This design was run with modified .lib files in place of the original ASAP7 PDK's. Gate delays, capacitances and power were changed (see the excerpt below), so these are not the results of the original ASAP7. The PDK's .lef, .gds and wire RC files are unchanged.

--- src/rtl/pc_next_unit.sv ---
// Program counter and branch resolution stage with run/halt control.
// Holds the absolute branch-target LUT and the retired-cycle counter.
module pc_next_unit #(
    parameter int pc_width   = 10,
    parameter int reg_width  = 8,
    parameter int lut_aw     = 4,
    parameter int start_addr = 0
) (
    input  logic                 clk,
    input  logic                 reset,
    input  logic                 start,
    input  logic                 stall,
    input  logic                 halt_req,
    input  logic                 branch_en,
    input  logic                 br_sel,
    input  logic                 branch_rel,
    input  logic                 jump,
    input  logic                 zero,
    input  logic [reg_width-1:0] offset,
    input  logic [lut_aw-1:0]    lut_idx,
    input  logic                 lut_we,
    input  logic [lut_aw-1:0]    lut_waddr,
    input  logic [pc_width-1:0]  lut_wdata,
    output logic [pc_width-1:0]  pc_out,
    output logic                 running,
    output logic                 done,
    output logic [15:0]          cycle_count
);

    localparam logic [pc_width-1:0] start_pc = pc_width'(start_addr);
    localparam int lut_depth = 2 ** lut_aw;

    // running/done are decoded registered copies of this state:
    // IDLE = 0/0, RUN = 1/0, HALTED = 0/1.
    typedef enum logic [1:0] {
        IDLE   = 2'd0,
        RUN    = 2'd1,
        HALTED = 2'd2
    } state_t;

    state_t              state;
    logic [pc_width-1:0] lut [lut_depth];

    logic                cond;
    logic                taken;
    logic [pc_width-1:0] offset_ext;
    logic [pc_width-1:0] pc_next;

    always_comb begin
        cond       = br_sel ? zero : jump;
        taken      = branch_en && cond;
        offset_ext = {{(pc_width - reg_width){offset[reg_width-1]}}, offset};
        pc_next    = pc_out + 1'b1;
        if (taken) begin
            // The LUT read sees pre-write contents on a same-index collision.
            pc_next = branch_rel ? (pc_out + offset_ext) : lut[lut_idx];
        end
    end

    always_ff @(posedge clk) begin
        if (reset) begin
            state       <= IDLE;
            pc_out      <= start_pc;
            running     <= 1'b0;
            done        <= 1'b0;
            cycle_count <= '0;
            for (int i = 0; i < lut_depth; i++) begin
                lut[i] <= '0;
            end
        end else begin
            if (lut_we) begin
                lut[lut_waddr] <= lut_wdata;
            end
            case (state)
                IDLE, HALTED: begin
                    if (start) begin
                        state       <= RUN;
                        pc_out      <= start_pc;
                        cycle_count <= '0;
                        running     <= 1'b1;
                        done        <= 1'b0;
                    end
                end
                RUN: begin
                    if (!stall) begin
                        if (cycle_count != 16'hFFFF) begin
                            cycle_count <= cycle_count + 16'd1;
                        end
                        if (halt_req) begin
                            state   <= HALTED;
                            running <= 1'b0;
                            done    <= 1'b1;
                        end else begin
                            pc_out <= pc_next;
                        end
                    end
                end
                default: begin
                    state   <= IDLE;
                    running <= 1'b0;
                    done    <= 1'b0;
                end
            endcase
        end
    end

endmodule
--- config.mk ---
export PLATFORM = asap7
export DESIGN_NAME = pc_next_unit
export DESIGN_NICKNAME = d
export VERILOG_FILES = /design/src/rtl/pc_next_unit.sv
export SDC_FILE = /design/constraint.sdc
export NUM_CORES = 1
export LEC_CHECK = 0
export BUFFER_PORTS_ARGS = -buffer_cell BUFx2_ASAP7_75t_R
export CAP_MARGIN = 30
export CORE_ASPECT_RATIO = 0.5
export CORE_UTILIZATION = 39
export CORNER = TC
export DETAILED_ROUTE_END_ITERATION = 12
export GPL_ROUTABILITY_DRIVEN = 0
export HOLD_SLACK_MARGIN = 3.0
export PLACE_DENSITY = 0.65
export SLEW_MARGIN = 10
export SYNTH_ARGS = -nofsm -noshare
export SYNTH_HDL_FRONTEND = slang
export SYNTH_SLANG_ARGS = --single-unit
export TC_NLDM_LIB_FILES = /design/modified/asap7sc7p5t_AO_RVT_TT_nldm_211120.lib /design/modified/asap7sc7p5t_INVBUF_RVT_TT_nldm_220122.lib /design/modified/asap7sc7p5t_OA_RVT_TT_nldm_211120.lib /design/modified/asap7sc7p5t_SIMPLE_RVT_TT_nldm_211120.lib /design/modified/asap7sc7p5t_SEQ_RVT_TT_nldm_220123.lib
--- constraint.sdc ---
# times in ps, capacitances in fF
create_clock -name clk -period 750 [get_ports clk]
set_input_delay 112.5 -clock clk [delete_from_list [all_inputs] [get_ports clk]]
set_output_delay 112.5 -clock clk [all_outputs]
set_load 1 [all_outputs]
--- asap7_excerpts/config.mk ---
# Some lines of asap7/config.mk
# The design's config.mk overrides what is set with ?=.
export DONT_USE_CELLS          = *x1p*_ASAP7* *xp*_ASAP7*
export DONT_USE_CELLS          += SDF* ICG*
export IO_PLACER_H             ?= M4
export IO_PLACER_V             ?= M5
export PLACE_DENSITY ?= 0.60
export MIN_ROUTING_LAYER       ?= M2
export MIN_CLK_ROUTING_LAYER   ?= M4
export MAX_ROUTING_LAYER       ?= M7
--- asap7_excerpts/tech.lef ---
# Some lines of asap7/lef/asap7_tech_1x_201209.lef
LAYER M2
  TYPE ROUTING ;
  DIRECTION HORIZONTAL ;
  WIDTH 0.018 ;
  PITCH 0.045 0.036 ;
END M2
LAYER M3
  TYPE ROUTING ;
  DIRECTION VERTICAL ;
  PITCH 0.036 ;
  WIDTH 0.018 ;
END M3
LAYER M4
  TYPE ROUTING ;
  DIRECTION HORIZONTAL ;
  PITCH 0.048 ;
  WIDTH 0.024 ;
END M4
LAYER M5
  TYPE ROUTING ;
  DIRECTION VERTICAL ;
  PITCH 0.048 ;
  WIDTH 0.024 ;
END M5
LAYER M6
  TYPE ROUTING ;
  DIRECTION HORIZONTAL ;
  PITCH 0.064 ;
  WIDTH 0.032 ;
END M6
LAYER M7
  TYPE ROUTING ;
  DIRECTION VERTICAL ;
  PITCH 0.064 ;
  WIDTH 0.032 ;
  TYPE ROUTING ;
  DIRECTION VERTICAL ;
END M7
# Some lines of asap7/lef/asap7sc7p5t_28_R_1x_220121a.lef
SITE asap7sc7p5t
  CLASS CORE ;
  SIZE 0.054 BY 0.270 ;
END asap7sc7p5t
--- asap7_excerpts/setRC.tcl ---
# Some lines of asap7/setRC.tcl
# Resistance in kohm and capacitance in fF, per um of wire. Final timing uses extracted values instead.
set_layer_rc -layer M2 -resistance 4.62311E-02 -capacitance 1.84542E-01
set_layer_rc -layer M3 -resistance 3.63251E-02 -capacitance 1.53955E-01
set_layer_rc -layer M4 -resistance 2.03083E-02 -capacitance 1.89434E-01
set_layer_rc -layer M5 -resistance 1.93005E-02 -capacitance 1.71593E-01
set_layer_rc -layer M6 -resistance 1.18619E-02 -capacitance 1.76146E-01
set_layer_rc -layer M7 -resistance 1.25311E-02 -capacitance 1.47030E-01
set_wire_rc -signal -resistance 3.23151E-02 -capacitance 1.73323E-01
set_wire_rc -clock -resistance 5.13971E-02 -capacitance 1.44549E-01
--- asap7_excerpts/modified/cells.lib ---
/* Modified .lib (not the original ASAP7 values) */
/* An excerpt, not the whole library; the values are the modified ones that the flow read. Cells:
   for some kinds of gate, the type with the most total area after synthesis of run 1. It also
   covers part of the worst setup path after synthesis of run 1. Delay tables are given for some
   arcs of that path, cut to the rows and columns near its slews and loads. Further tables are
   examples, with their first few index points only. All files have the units and conditions of the
   first. Other cells, attributes and tables are omitted. */
/* /design/modified/asap7sc7p5t_AO_RVT_TT_nldm_211120.lib (modified) */
library (asap7sc7p5t_AO_RVT_TT_nldm_211120) {
  delay_model : table_lookup;
  capacitive_load_unit (1,ff);
  leakage_power_unit : "1pW";
  time_unit : "1ps";
  voltage_unit : "1V";
  input_threshold_pct_fall : 50;
  input_threshold_pct_rise : 50;
  nom_voltage : 0.7;
  output_threshold_pct_fall : 50;
  output_threshold_pct_rise : 50;
  slew_lower_threshold_pct_fall : 10;
  slew_lower_threshold_pct_rise : 10;
  slew_upper_threshold_pct_fall : 90;
  slew_upper_threshold_pct_rise : 90;
  lu_table_template (delay_template_7x7_x1) {
    variable_1 : input_net_transition;
    variable_2 : total_output_net_capacitance;
  }
  cell (AO21x1_ASAP7_75t_R) {
    area : 0.08748;
    leakage_power () {
      value : 120.12;
    }
    pin (Y) {
      direction : output;
      function : "(A1 * A2) + (B)";
      timing () {
        related_pin : "A1";
        timing_sense : positive_unate;
        timing_type : combinational;
        cell_rise (delay_template_7x7_x1) {
          index_1 ("5, 10, 20");
          index_2 ("0.72, 1.44, 2.88");
          values ( \
            "14.3042, 17.1118, 22.2134", \
            "15.2547, 18.0609, 23.1578", \
            "17.0006, 19.8098, 24.9171" \
          );
        }
      }
    }
    pin (A1) {
      direction : input;
      capacitance : 0.461501;
    }
    pin (A2) {
      direction : input;
      capacitance : 0.473117;
    }
    pin (B) {
      direction : input;
      capacitance : 0.473712;
    }
  }
}
/* /design/modified/asap7sc7p5t_INVBUF_RVT_TT_nldm_220122.lib (modified) */
library (asap7sc7p5t_INVBUF_RVT_TT_nldm_211120) {
  lu_table_template (delay_template_7x7_x1) {
    variable_1 : input_net_transition;
    variable_2 : total_output_net_capacitance;
  }
  cell (BUFx2_ASAP7_75t_R) {
    area : 0.0729;
    leakage_power () {
      value : 173.261;
    }
    pin (Y) {
      direction : output;
      function : "A";
      timing () {
        related_pin : "A";
        timing_sense : positive_unate;
        timing_type : combinational;
        cell_rise (delay_template_7x7_x1) {
          index_1 ("40, 80");
          index_2 ("1.44, 2.88, 5.76");
          values ( \
            "23.761, 26.6944, 31.9257", \
            "30.0789, 33.0997, 38.3689" \
          );
        }
      }
    }
    pin (A) {
      direction : input;
      capacitance : 0.480851;
    }
  }
  cell (BUFx3_ASAP7_75t_R) {
    area : 0.08748;
    pin (Y) {
      direction : output;
      function : "A";
      timing () {
        related_pin : "A";
        timing_sense : positive_unate;
        timing_type : combinational;
        cell_fall (delay_template_7x7_x1) {
          index_1 ("5, 10");
          index_2 ("2.88, 5.76, 11.52");
          values ( \
            "16.2254, 19.4578, 25.1768", \
            "17.6871, 20.9183, 26.6567" \
          );
        }
      }
    }
    pin (A) {
      direction : input;
      capacitance : 0.566631;
    }
  }
  cell (INVx1_ASAP7_75t_R) {
    area : 0.04374;
    leakage_power () {
      value : 90.0395;
    }
    pin (Y) {
      direction : output;
      function : "!A";
      timing () {
        related_pin : "A";
        timing_sense : negative_unate;
        timing_type : combinational;
        cell_fall (delay_template_7x7_x1) {
          index_1 ("10, 20");
          index_2 ("1.44, 2.88, 5.76");
          values ( \
            "8.63566, 12.6113, 20.5268", \
            "11.3682, 15.6414, 23.5424" \
          );
        }
      }
    }
    pin (A) {
      direction : input;
      capacitance : 0.557935;
    }
  }
}
/* /design/modified/asap7sc7p5t_OA_RVT_TT_nldm_211120.lib (modified) */
library (asap7sc7p5t_OA_RVT_TT_nldm_211120) {
  lu_table_template (delay_template_7x7_x1) {
    variable_1 : input_net_transition;
    variable_2 : total_output_net_capacitance;
  }
  power_lut_template (power_template_7x7_x1) {
    variable_1 : input_transition_time;
    variable_2 : total_output_net_capacitance;
  }
  cell (OA21x2_ASAP7_75t_R) {
    area : 0.10206;
    leakage_power () {
      value : 325.414;
    }
    pin (Y) {
      direction : output;
      function : "(A1 * B) + (A2 * B)";
      timing () {
        related_pin : "A2";
        timing_sense : positive_unate;
        timing_type : combinational;
        cell_rise (delay_template_7x7_x1) {
          index_1 ("20, 40, 80");
          index_2 ("1.44, 2.88, 5.76");
          values ( \
            "19.8144, 22.7432, 27.7627", \
            "24.0617, 27.0307, 32.0875", \
            "29.6423, 32.6339, 37.7313" \
          );
        }
      }
      internal_power () {
        related_pin : "B";
        when : "(!A1 * A2)";
        rise_power (power_template_7x7_x1) {
          index_1 ("5, 10, 20");
          index_2 ("1.44, 2.88, 5.76");
          values ( \
            "0.0943976, 0.0989593, 0.103588", \
            "0.0923852, 0.0968094, 0.101556", \
            "0.0901109, 0.0921591, 0.0973143" \
          );
        }
      }
    }
    pin (A1) {
      direction : input;
      capacitance : 0.427107;
    }
    pin (A2) {
      direction : input;
      capacitance : 0.450366;
    }
    pin (B) {
      direction : input;
      capacitance : 0.440944;
    }
  }
}
/* /design/modified/asap7sc7p5t_SIMPLE_RVT_TT_nldm_211120.lib (modified) */
library (asap7sc7p5t_SIMPLE_RVT_TT_nldm_211120) {
  lu_table_template (delay_template_7x7_x1) {
    variable_1 : input_net_transition;
    variable_2 : total_output_net_capacitance;
  }
  power_lut_template (power_template_7x7_x1) {
    variable_1 : input_transition_time;
    variable_2 : total_output_net_capacitance;
  }
  cell (AND2x2_ASAP7_75t_R) {
    area : 0.08748;
    leakage_power () {
      value : 173.752;
    }
    pin (Y) {
      direction : output;
      function : "(A * B)";
    }
    pin (A) {
      direction : input;
      capacitance : 0.381828;
    }
    pin (B) {
      direction : input;
      capacitance : 0.415794;
    }
  }
  cell (AND3x1_ASAP7_75t_R) {
    area : 0.08748;
    pin (Y) {
      direction : output;
      function : "(A * B * C)";
      timing () {
        related_pin : "C";
        timing_sense : positive_unate;
        timing_type : combinational;
        cell_fall (delay_template_7x7_x1) {
          index_1 ("5, 10, 20");
          index_2 ("0.72, 1.44");
          values ( \
            "14.765, 17.385", \
            "16.548, 19.1588", \
            "19.8773, 22.4804" \
          );
        }
      }
    }
    pin (A) {
      direction : input;
      capacitance : 0.465906;
    }
    pin (B) {
      direction : input;
      capacitance : 0.436882;
    }
    pin (C) {
      direction : input;
      capacitance : 0.436309;
    }
  }
  cell (MAJx2_ASAP7_75t_R) {
    area : 0.13122;
    leakage_power () {
      value : 222.204;
    }
    pin (Y) {
      direction : output;
      function : "(A * B) + (A * C) + (B * C)";
      timing () {
        related_pin : "A";
        timing_sense : positive_unate;
        timing_type : combinational;
        cell_rise (delay_template_7x7_x1) {
          index_1 ("5, 10");
          index_2 ("1.44, 2.88, 5.76");
          values ( \
            "11.9936, 14.1218, 17.7354", \
            "12.81, 14.934, 18.5474" \
          );
        }
      }
    }
    pin (A) {
      direction : input;
      capacitance : 0.472118;
    }
    pin (B) {
      direction : input;
      capacitance : 0.890891;
    }
    pin (C) {
      direction : input;
      capacitance : 0.757618;
    }
  }
  cell (NAND2x1_ASAP7_75t_R) {
    area : 0.08748;
    leakage_power () {
      value : 182.471;
    }
    pin (Y) {
      direction : output;
      function : "(!A) + (!B)";
      timing () {
        related_pin : "A";
        timing_sense : negative_unate;
        timing_type : combinational;
        cell_rise (delay_template_7x7_x1) {
          index_1 ("10, 20");
          index_2 ("5.76, 11.52");
          values ( \
            "30.1193, 51.3502", \
            "33.5336, 54.7619" \
          );
        }
      }
    }
    pin (A) {
      direction : input;
      capacitance : 1.13871;
    }
    pin (B) {
      direction : input;
      capacitance : 1.13888;
    }
  }
  cell (NOR2x1_ASAP7_75t_R) {
    area : 0.08748;
    leakage_power () {
      value : 99.296;
    }
    pin (Y) {
      direction : output;
      function : "(!A * !B)";
      timing () {
        related_pin : "A";
        timing_sense : negative_unate;
        timing_type : combinational;
        cell_rise (delay_template_7x7_x1) {
          index_1 ("5, 10");
          index_2 ("0.72, 1.44, 2.88");
          values ( \
            "7.50189, 9.76969, 14.2373", \
            "8.71725, 11.003, 15.4938" \
          );
        }
      }
    }
    pin (A) {
      direction : input;
      capacitance : 1.1816;
    }
    pin (B) {
      direction : input;
      capacitance : 1.20027;
    }
  }
  cell (OR3x1_ASAP7_75t_R) {
    area : 0.08748;
    leakage_power () {
      value : 166.949;
    }
    pin (Y) {
      direction : output;
      function : "(A) + (B) + (C)";
      timing () {
        related_pin : "A";
        timing_sense : positive_unate;
        timing_type : combinational;
        cell_rise (delay_template_7x7_x1) {
          index_1 ("5, 10");
          index_2 ("0.72, 1.44");
          values ( \
            "8.51501, 10.4736", \
            "9.58746, 11.5423" \
          );
        }
      }
      internal_power () {
        related_pin : "C";
        rise_power (power_template_7x7_x1) {
          index_1 ("5, 10");
          index_2 ("0.72, 1.44, 2.88");
          values ( \
            "0.0917685, 0.095608, 0.0989206", \
            "0.088385, 0.0921531, 0.0960668" \
          );
        }
      }
    }
    pin (A) {
      direction : input;
      capacitance : 0.496868;
    }
    pin (B) {
      direction : input;
      capacitance : 0.464572;
    }
    pin (C) {
      direction : input;
      capacitance : 0.464812;
    }
  }
  cell (XNOR2x2_ASAP7_75t_R) {
    area : 0.16038;
    leakage_power () {
      value : 373.728;
    }
    pin (Y) {
      direction : output;
      function : "(A * B) + (!A * !B)";
      timing () {
        related_pin : "A";
        timing_sense : positive_unate;
        timing_type : combinational;
        when : "B";
        cell_rise (delay_template_7x7_x1) {
          index_1 ("5, 10");
          index_2 ("1.44, 2.88, 5.76");
          values ( \
            "22.3441, 26.115, 32.5908", \
            "23.5222, 27.2926, 33.7697" \
          );
        }
      }
    }
    pin (A) {
      direction : input;
      capacitance : 0.933749;
    }
    pin (B) {
      direction : input;
      capacitance : 0.902734;
    }
  }
}
/* /design/modified/asap7sc7p5t_SEQ_RVT_TT_nldm_220123.lib (modified) */
library (asap7sc7p5t_SEQ_RVT_TT_nldm_220123) {
  lu_table_template (delay_template_7x7) {
    variable_1 : input_net_transition;
    variable_2 : total_output_net_capacitance;
  }
  power_lut_template (passive_power_template_7x1) {
    variable_1 : input_transition_time;
  }
  cell (DFFHQNx1_ASAP7_75t_R) {
    area : 0.2916;
    leakage_power () {
      value : 236.629;
    }
    pin (QN) {
      direction : output;
      function : "IQN";
      timing () {
        related_pin : "CLK";
        timing_sense : non_unate;
        timing_type : rising_edge;
        cell_rise (delay_template_7x7) {
          index_1 ("5, 10, 20");
          index_2 ("0.72, 1.44, 2.88");
          values ( \
            "45.479, 50.2057, 57.9041", \
            "47.153, 51.885, 59.585", \
            "50.3135, 55.0469, 62.746" \
          );
        }
      }
    }
    pin (CLK) {
      direction : input;
      capacitance : 0.408273;
      internal_power () {
        when : "(!D * !QN)";
        fall_power (passive_power_template_7x1) {
          index_1 ("5, 10, 20");
          values ( \
            "0.309872, 0.308019, 0.304833" \
          );
        }
      }
    }
    pin (D) {
      direction : input;
      capacitance : 0.480587;
    }
    ff (IQN,IQNN) {
      clocked_on : "CLK";
      next_state : "!D";
    }
  }
}
(results with the modified .lib)
# Cells and area after synthesis of run 1, for the excerpt's cell types
[synth_cells_by_type]
columns = ["cell", "count", "area_um2"]
rows = [
  ["DFFHQNx1", 188, 54.821],
  ["OA21x2", 141, 14.390],
  ["OR3x1", 93, 8.136],
  ["AO21x1", 86, 7.523],
  ["NAND2x1", 77, 6.736],
  ["BUFx2", 89, 6.488],
  ["INVx1", 148, 6.474],
  ["AND2x2", 42, 3.674],
  ["XNOR2x2", 13, 2.085],
  ["AND3x1", 20, 1.750],
  ["BUFx3", 18, 1.575],
  ["NOR2x1", 17, 1.487],
  ["MAJx2", 2, 0.262],
  ["other types (30)", 301, 36.319],
  ["total", 1235, 151.719],
]

# Slew, load and delay along the worst setup path after synthesis of run 1
# No wires, ideal clock.
[synth_path_start]
path_type = "input to register"
input_arrival_ps = 112.5
[synth_path_arcs]
columns = ["cell", "pins", "edges", "input_transition_ps", "load_cap_fF", "cell_delay_ps", "out_arrival_ps"]
rows = [
  ["BUFx3", "A to Y", "rise to rise", 0.0, 3.83, 14.9, 127.4],
  ["INVx1", "A to Y", "rise to fall", 13.4, 2.16, 11.6, 139.0],
  ["AND2x2", "B to Y", "fall to fall", 14.8, 1.28, 21.4, 160.5],
  ["AND3x1", "C to Y", "fall to fall", 9.2, 0.99, 17.3, 177.7],
  ["BUFx3", "A to Y", "fall to fall", 9.7, 6.11, 21.2, 198.9],
  ["NAND2x1", "A to Y", "fall to rise", 15.7, 7.21, 37.4, 236.3],
  ["BUFx2", "A to Y", "rise to rise", 65.0, 4.50, 33.6, 270.0],
  ["OA21x2", "A2 to Y", "rise to rise", 21.4, 0.48, 18.2, 288.2],
]
[synth_path_end]
t_arrival_ps = 288.2
required_time_ps = 736.6
setup_slack_ps = 448.4

(results with the modified .lib)
==> impl_results.md, run 1 <==
- Required arrival time at the worst endpoint: between 800 and 900 ps
- DP Wirelength: 2.23 mm
- Nets: 1248
- Clock transition at path regs: between 10 and 15 ps
- Global router's overall resource usage: 0.0864
- Total stage count of the critical path: 8
- Category of the worst setup path launch point: primary input
- Worst setup path start: reset
- Cells along the critical path: BUFx3, INVx1, AND2x2, AND3x1, AND3x1, OR3x1, INVx1, AO21x1
- Commonest non-fill, non-tap cell in the layout: DFFHQNx1_ASAP7_75t_R
- Number of inserted diodes: 0
- Number of different library cells in the post-synthesis netlist: 43
- Number of standard cells after synthesis: 1235
- Register area share after synthesis: 0.361
- Start of the worst register-to-register path: pc_out[0]
- Starting density of the core: 0.395
- Row count: slightly above 50
- Peak supply drop: around 1.5 mV
- Remaining global-route overflow: 0
- Largest incremental delay on the critical path: ~97 ps
- Total length of routed wires: 3.42 mm
- Number of global-route vias before repair: ~9600
- Core region area: 384 um^2
- Post-synth design cell area: 152 um^2
- Crit-path leading delay family: simple AND/OR/NAND/NOR gates
- CTS tree: built
- Result of the run: completed
- Height of the chip: approximately 16 um
- Master cell of the clock root buffer: BUFx8_ASAP7_75t_R
- Largest area contributor in the synthesized netlist: DFFHQNx1_ASAP7_75t_R
- Worst-case setup margin in the final layout: 286 ps
- Layout area overhead: 5.13%
- Kind of path behind the tightest hold check: reg -> reg
- Worst setup slack for register-to-register paths: 459 ps
- Top cells by area in the synthesized netlist: DFFHQNx1_ASAP7_75t_R 36%, OA21x2_ASAP7_75t_R 9.5%, OAI21x1_ASAP7_75t_R 8.3%, OA211x2_ASAP7_75t_R 5.4%, OR3x1_ASAP7_75t_R 5.4%
- Final number of setup-violating endpoints: 0
- Total of flip-flops plus latches after synthesis: 188
- Minimum clock period after layout: 464 ps
- M4 routed wirelength: between 300 and 400 um
- Part of the total power dissipated in combinational logic: 0.129
- Total number of yosys warnings: 1
- First-pass iteration count of the detailed router: 4
- Async S/R FF share, synth: 0
- Number of DRC markers in iteration 0: 258
- Number of instances on the worst hold path: 2
- Clock skew: between 8 and 9 ps
- Highest clock rate: 2160 MHz
- Static Leak: 217 nW
- Buffer and inverter count on the worst path: 3
- FF-to-FF End: pc_out[8]
- Die extent in x: between 20 and 30 um
- Post-CTS Setup Inserts: 0
- Placement Setup Slack: ~250 ps
- Clock Sinks: 188
- Final period util: 0.618
- Vias per cell: 8.27
- Most common flop cell mapped by yosys: DFFHQNx1_ASAP7_75t_R
- Switching power: between 0.00015 and 0.0002 W
- Global-route wire length before repair: approximately 5.2 mm
- Wire length on M2: between 1 and 1.5 mm
- Remaining DRCs: 0
- Destination of the critical timing path: lut[14][8]
- Critical Path Sink Type: flop
- Final Hold Violating Endpoints: 0
- Net count after synthesis: 1273
- Worst reg2reg path depth: 9
- Clock share of power: 0.532
- Mean Syn Cell Area: 0.123 um^2
- Resize count post-CTS: 0
- Internal Power: 0.000335 W
- Number of CTS-inserted buffers: 17
- Area of the die: 477 um^2
- Worst slew margin relative to its limit: 0.207
- Clock tree buffer depth: 2
- Slew of the pin with the lowest slew margin: 254 ps
- Sequential share of power: 0.339
- Count of nets left with antenna violations after detail routing: 0
- Power density cells: 3150 mW/mm^2
- Top cell type's share of synthesized area: 0.361
- Setup TNS: 0 ps
- Number of pins with negative max-slew slack in the final report: 0
- Post-cts hold buffer count: 0
- Setup CP Type: in -> reg
- Buffers added on ports: 64
- Worst skew pair latency: 68 ps
- Switching Share: 0.332
- Top library cells by usage in the layout, fill and taps aside: 188 x DFFHQNx1_ASAP7_75t_R, 148 x INVx1_ASAP7_75t_R, 141 x OA21x2_ASAP7_75t_R
- Maxcap violations: 0
- I/O Pins: 65
- Slowest CP cell: INVx1_ASAP7_75t_R
- Peak fanout along the critical path: 44
- Setup repair after global routing missed its margin: false
- WP data arrival: 518 ps
- Depth of the CTS H-tree: 4
- WL/cell: 2.53 um
- Layout cell share with drive strength beyond 1: 0.325
- Maximum number of pins on one net before global-route repair: between 100 and 150
- Sum of M3 wire segment lengths after detailed routing: 1.63 mm
- Via total after detailed routing: approximately 11000
[layout make-up]
| type | instances | area, um^2 |
|---|---|---|
| clock buffer | 19 | 5.66 |
| clock inverter | 13 | 2.10 |
| fill | 1807 | 224 |
| inverter | 151 | 6.66 |
| multi-input combinational | 785 | 81.5 |
| sequential | 188 | 54.8 |
| tap | 128 | 3.73 |
| timing repair buffer | 67 | 5.06 |
[layer usage]
layer,vias up,share of wire,GRT usage
M3,654,0.48,0.171
M2,6224,0.41,0.207
M7,-,0,0
M6,0,0,0
M1,4212,-,-
M4,83,0.095,0.0261
M5,0,0.022,0.0151
[registers in the layout, summed over array words and instances (netlist names)]
| signal | flops |
|---|---|
| state | 1 |
| lut | 160 |
| pc_out | 10 |
| cycle_count | 16 |
| done | 1 |
[cell families after synthesis]
| logic type | after synthesis | share of synthesized area |
|---|---|---|
| and+or+nand+nor | 288 | 0.170 |
| adders and majority gates | 3 | 0.00308 |
| AOI/OAI and AO/OA | 475 | 0.344 |
| buffers and inverters | 262 | 0.102 |
| DFF | 188 | 0.361 |
| xor gates and xnor gates | 19 | 0.0202 |
[power by group through the flow]
stage	Combinational, W	Sequential (W)	Clock (W)
2_1_floorplan	0.0000535	0.000174	0
3_3_place_gp	0.0000637	0.000174	0
3_5_place_dp	0.0000641	0.000174	0
4_1_cts	0.0000643	0.000171	0.000268
5_1_grt	0.0000680	0.000171	0.000278
6_report	0.0000648	0.000170	0.000268
[metrics by stage]
| stage | util | instances | power (W) | cell area [um^2] | hold WS, ps |
|---|---|---|---|---|---|
| after detailed placement | 0.396 | 1319 | 0.000239 | 152 | 56.4 |
| after CTS | 0.416 | 1351 | 0.000503 | 160 | 56.4 |
| after global routing | 0.416 | 1351 | 0.000517 | 160 | 57.6 |
| final | 0.416 | 1351 | 0.000503 | 160 | 56.3 |
| after floorplan | - | 1235 | 0.000227 | 152 | 53.4 |
| after global placement | 0.396 | 1319 | 0.000238 | 152 | 55.9 |
[how the worst min path moves through the flow]
stage                     end      startpoint  slack (ps)
5_1_grt             lut[5][2]       lut[5][2]          58
2_1_floorplan  cycle_count[9]  cycle_count[9]          53
3_5_place_dp        lut[5][2]       lut[5][2]          56
4_1_cts             lut[5][2]       lut[5][2]          56
6_report            lut[5][2]       lut[5][2]          56
3_3_place_gp        lut[7][9]       lut[7][9]          56
[tightest hold or removal path, delay by kind of cell, from the launching register on]
| family | cells | cell delay [ps] |
|---|---|---|
| compound gates | 2 | 19 |
| flops | 1 | 50 |
[cell usage after synthesis, types with 2 or more instances]
master,instances
OAI21x1_ASAP7_75t_R,108
AND2x2_ASAP7_75t_R,42
BUFx2_ASAP7_75t_R,89
AO21x1_ASAP7_75t_R,86
AND3x1_ASAP7_75t_R,20
AO22x1_ASAP7_75t_R,5
XNOR2x2_ASAP7_75t_R,13
INVx1_ASAP7_75t_R,148
AO33x2_ASAP7_75t_R,2
OA21x2_ASAP7_75t_R,141
AO221x1_ASAP7_75t_R,5
DFFHQNx1_ASAP7_75t_R,188
BUFx6f_ASAP7_75t_R,3
OR3x1_ASAP7_75t_R,93
INVx2_ASAP7_75t_R,2
MAJx2_ASAP7_75t_R,2
AOI21x1_ASAP7_75t_R,12
OR4x1_ASAP7_75t_R,14
BUFx3_ASAP7_75t_R,18
AOI211x1_ASAP7_75t_R,6
OAI22x1_ASAP7_75t_R,3
XOR2x2_ASAP7_75t_R,5
NOR2x1_ASAP7_75t_R,17
NAND2x1_ASAP7_75t_R,77
AOI22x1_ASAP7_75t_R,3
OA211x2_ASAP7_75t_R,70
OR2x2_ASAP7_75t_R,13
AO32x1_ASAP7_75t_R,27
AND4x1_ASAP7_75t_R,6
OR5x1_ASAP7_75t_R,4
Note: power is estimated with default switching activity, not from simulation.
==> inputs of run 2 (changes only) <==
==> constraint.sdc (replaced) <==
# times in ps, capacitances in fF
create_clock -name clk -period 442 [get_ports clk]
set_input_delay 66.3 -clock clk [delete_from_list [all_inputs] [get_ports clk]]
set_output_delay 66.3 -clock clk [all_outputs]
set_load 1 [all_outputs]
(results with the modified .lib)
==> run 2 against run 1 <==
Net effect:
- clock skew rose by 2.9 ps
- global-route usage rose by 0.14 points
- worst hold slack got worse by 29 ps
- combinational power rose by 71%
- cell count rose by 0.59%
- sequential power rose by 70%
- critical path type unchanged
- critical endpoint is now pc_out[4]
- largest power group unchanged
==> impl_results.md, run 2 (synthesis results as in run 1) <==
- Internal Power: 0.000568 W
- Top library cells by usage in the layout, fill and taps aside: 188 x DFFHQNx1_ASAP7_75t_R, 148 x INVx1_ASAP7_75t_R, 141 x OA21x2_ASAP7_75t_R
- Util after Layout: 0.417
- Largest register FFs: 160
- Highest clock rate: 3510 MHz
- I/O Pins: 65
- Final Hold Violating Endpoints: 0
- Vias per cell: roughly 8.1
- Area taken by multi-input logic gates: 81.5 um^2
- Buffers added on ports: 64
- Switching Share: 0.325
- Post-CTS Setup Inserts: 0
- Via total after detailed routing: 11000
- Clock transition at path regs: 11 ps
- Remaining DRCs: 0
- Worst skew pair latency: 72 ps
- Maximum number of pins on one net before global-route repair: 93
- Worst-case setup margin in the final layout: 157 ps
- Layout cell share with drive strength beyond 1: 0.329
- Count of nets left with antenna violations after detail routing: 0
- Sequential cell area: 54.8 um^2
- Wire length on M2: 1.36 mm
- Clock tree buffer depth: 2
- Final period util: 0.645
- Static Leak: 218 nW
- Sum of M3 wire segment lengths after detailed routing: 1.69 mm
- Commonest non-fill, non-tap cell in the layout: DFFHQNx1_ASAP7_75t_R
- WP data arrival: between 300 and 400 ps
- Minimum clock period after layout: 285 ps
- Core region area: approximately 380 um^2
- Layout area overhead: 5.37%
- Area of the die: 477 um^2
- Kind of path behind the tightest hold check: in -> reg
- Top flop regs: lut x160, cycle_count x16, pc_out x10
- Part of the total power dissipated in combinational logic: 0.132
- Fillers: 1813
- Worst setup slack for register-to-register paths: around 160 ps
- M4 routed wirelength: approximately 300 um
- Starting density of the core: 0.395
- Clock skew: 11.6 ps
- CTS tree: built
- Critical Path Sink Type: flop
- Result of the run: completed
- Setup repair after global routing missed its margin: false
- Die extent in x: 29.9 um
- Resize count post-CTS: 0
- Depth of the CTS H-tree: 4
- Slew of the pin with the lowest slew margin: 166 ps
- Post-cts hold buffer count: 0
- Total length of routed wires: 3.44 mm
- Global-route wire length before repair: around 5.2 mm
- Global router's overall resource usage: 0.0878
- Most flop-heavy register: lut
- Height of the chip: roughly 16 um
- Placement Setup Slack: approximately 100 ps
- Maxcap violations: 0
- Switching power: 0.000273 W
- Setup TNS: 0 ps
- Number of pins with negative max-slew slack in the final report: 0
- Number of DRC markers in iteration 0: roughly 270
- Number of CTS-inserted buffers: 17
- Clock share of power: 0.524
- Nets: around 1300
- Final number of setup-violating endpoints: 0
- WL/cell: about 2.5 um
- First-pass iteration count of the detailed router: 4
- Row count: 51
- Number of global-route vias before repair: 9851
- Worst slew margin relative to its limit: 0.483
- Peak supply drop: 2.77 mV
- Remaining global-route overflow: 0
- Category of the worst setup path launch point: primary input
- Setup CP Type: in -> reg
- Master cell of the clock root buffer: BUFx8_ASAP7_75t_R
- Number of inserted diodes: 0
- Required arrival time at the worst endpoint: 486 ps
- Power density cells: 5260 mW/mm^2
- Peak fanout along the critical path: 45
- DP Wirelength: 2.33 mm
- Sequential share of power: 0.344
- Clock Sinks: 188
-- run 2: changes by cell type in the layout (fill, tap and decap cells not counted), sizes merged --
cell     delta
CKINVDC     -2
BUF        +10
-- run 2: cell type report --
cell class | count | share of cell area
multi-input cells | 785 | 0.510
flip-flops and latches | 188 | 0.343
inverters | 151 | 0.0417
repair buffers | 75 | 0.0378
clock buffers | 21 | 0.0357
well taps | 128 | 0.0233
clock inverters | 11 | 0.00894
-- run 2: path summary, 6_finish.rpt --
| kind | from | end | depth (start not counted) |
|---|---|---|---|
| worst max-delay path | lut_idx[1] | pc_out[4] | 8 |
| worst max register to register | pc_out[0] | pc_out[8] | 9 |
| worst min-delay path | halt_req | state[0] | 3 |
| worst min register to register | lut[1][3] | lut[1][3] | 2 |
-- run 2: through the flow --
stage                     cell area, um^2  total power [W]  cells  hold slack (ps)
after floorplan                       152         0.000386   1235             53.4
after global placement                152         0.000405   1326             55.3
after detailed placement              153         0.000407   1327             56.2
after CTS                             160         0.000844   1359             22.5
after global routing                  160         0.000865   1359             23.7
final                                 160         0.000841   1359             27.5
-- run 2: power by group through the flow --
stage	Clock [W]	Sequential, W	Combinational [W]
floorplan	0	0.000295	0.0000906
global placement	0	0.000296	0.000109
detailed placement	0	0.000296	0.000110
CTS	0.000444	0.000290	0.000111
global route	0.000459	0.000289	0.000117
finish	0.000440	0.000289	0.000111
-- run 2: critical path, cell delays in order --
cell and delay (ps):
BUFx2_ASAP7_75t_R 35, BUFx3_ASAP7_75t_R 57, NOR2x1_ASAP7_75t_R 36, AO221x1_ASAP7_75t_R 31, AO21x1_ASAP7_75t_R 17, OA211x2_ASAP7_75t_R 29
OA222x2_ASAP7_75t_R 26, NOR3x1_ASAP7_75t_R 10
-- run 2: per-layer routing --
| metal | vias up | track usage | share of wire |
|---|---|---|---|
| M7 | - | 0 | 0 |
| M6 | 0 | 0 | 0 |
| M5 | 0 | 0.0194 | 0.024 |
| M4 | 85 | 0.0227 | 0.089 |
| M3 | 615 | 0.182 | 0.49 |
| M2 | 6043 | 0.201 | 0.40 |
| M1 | 4229 | - | - |
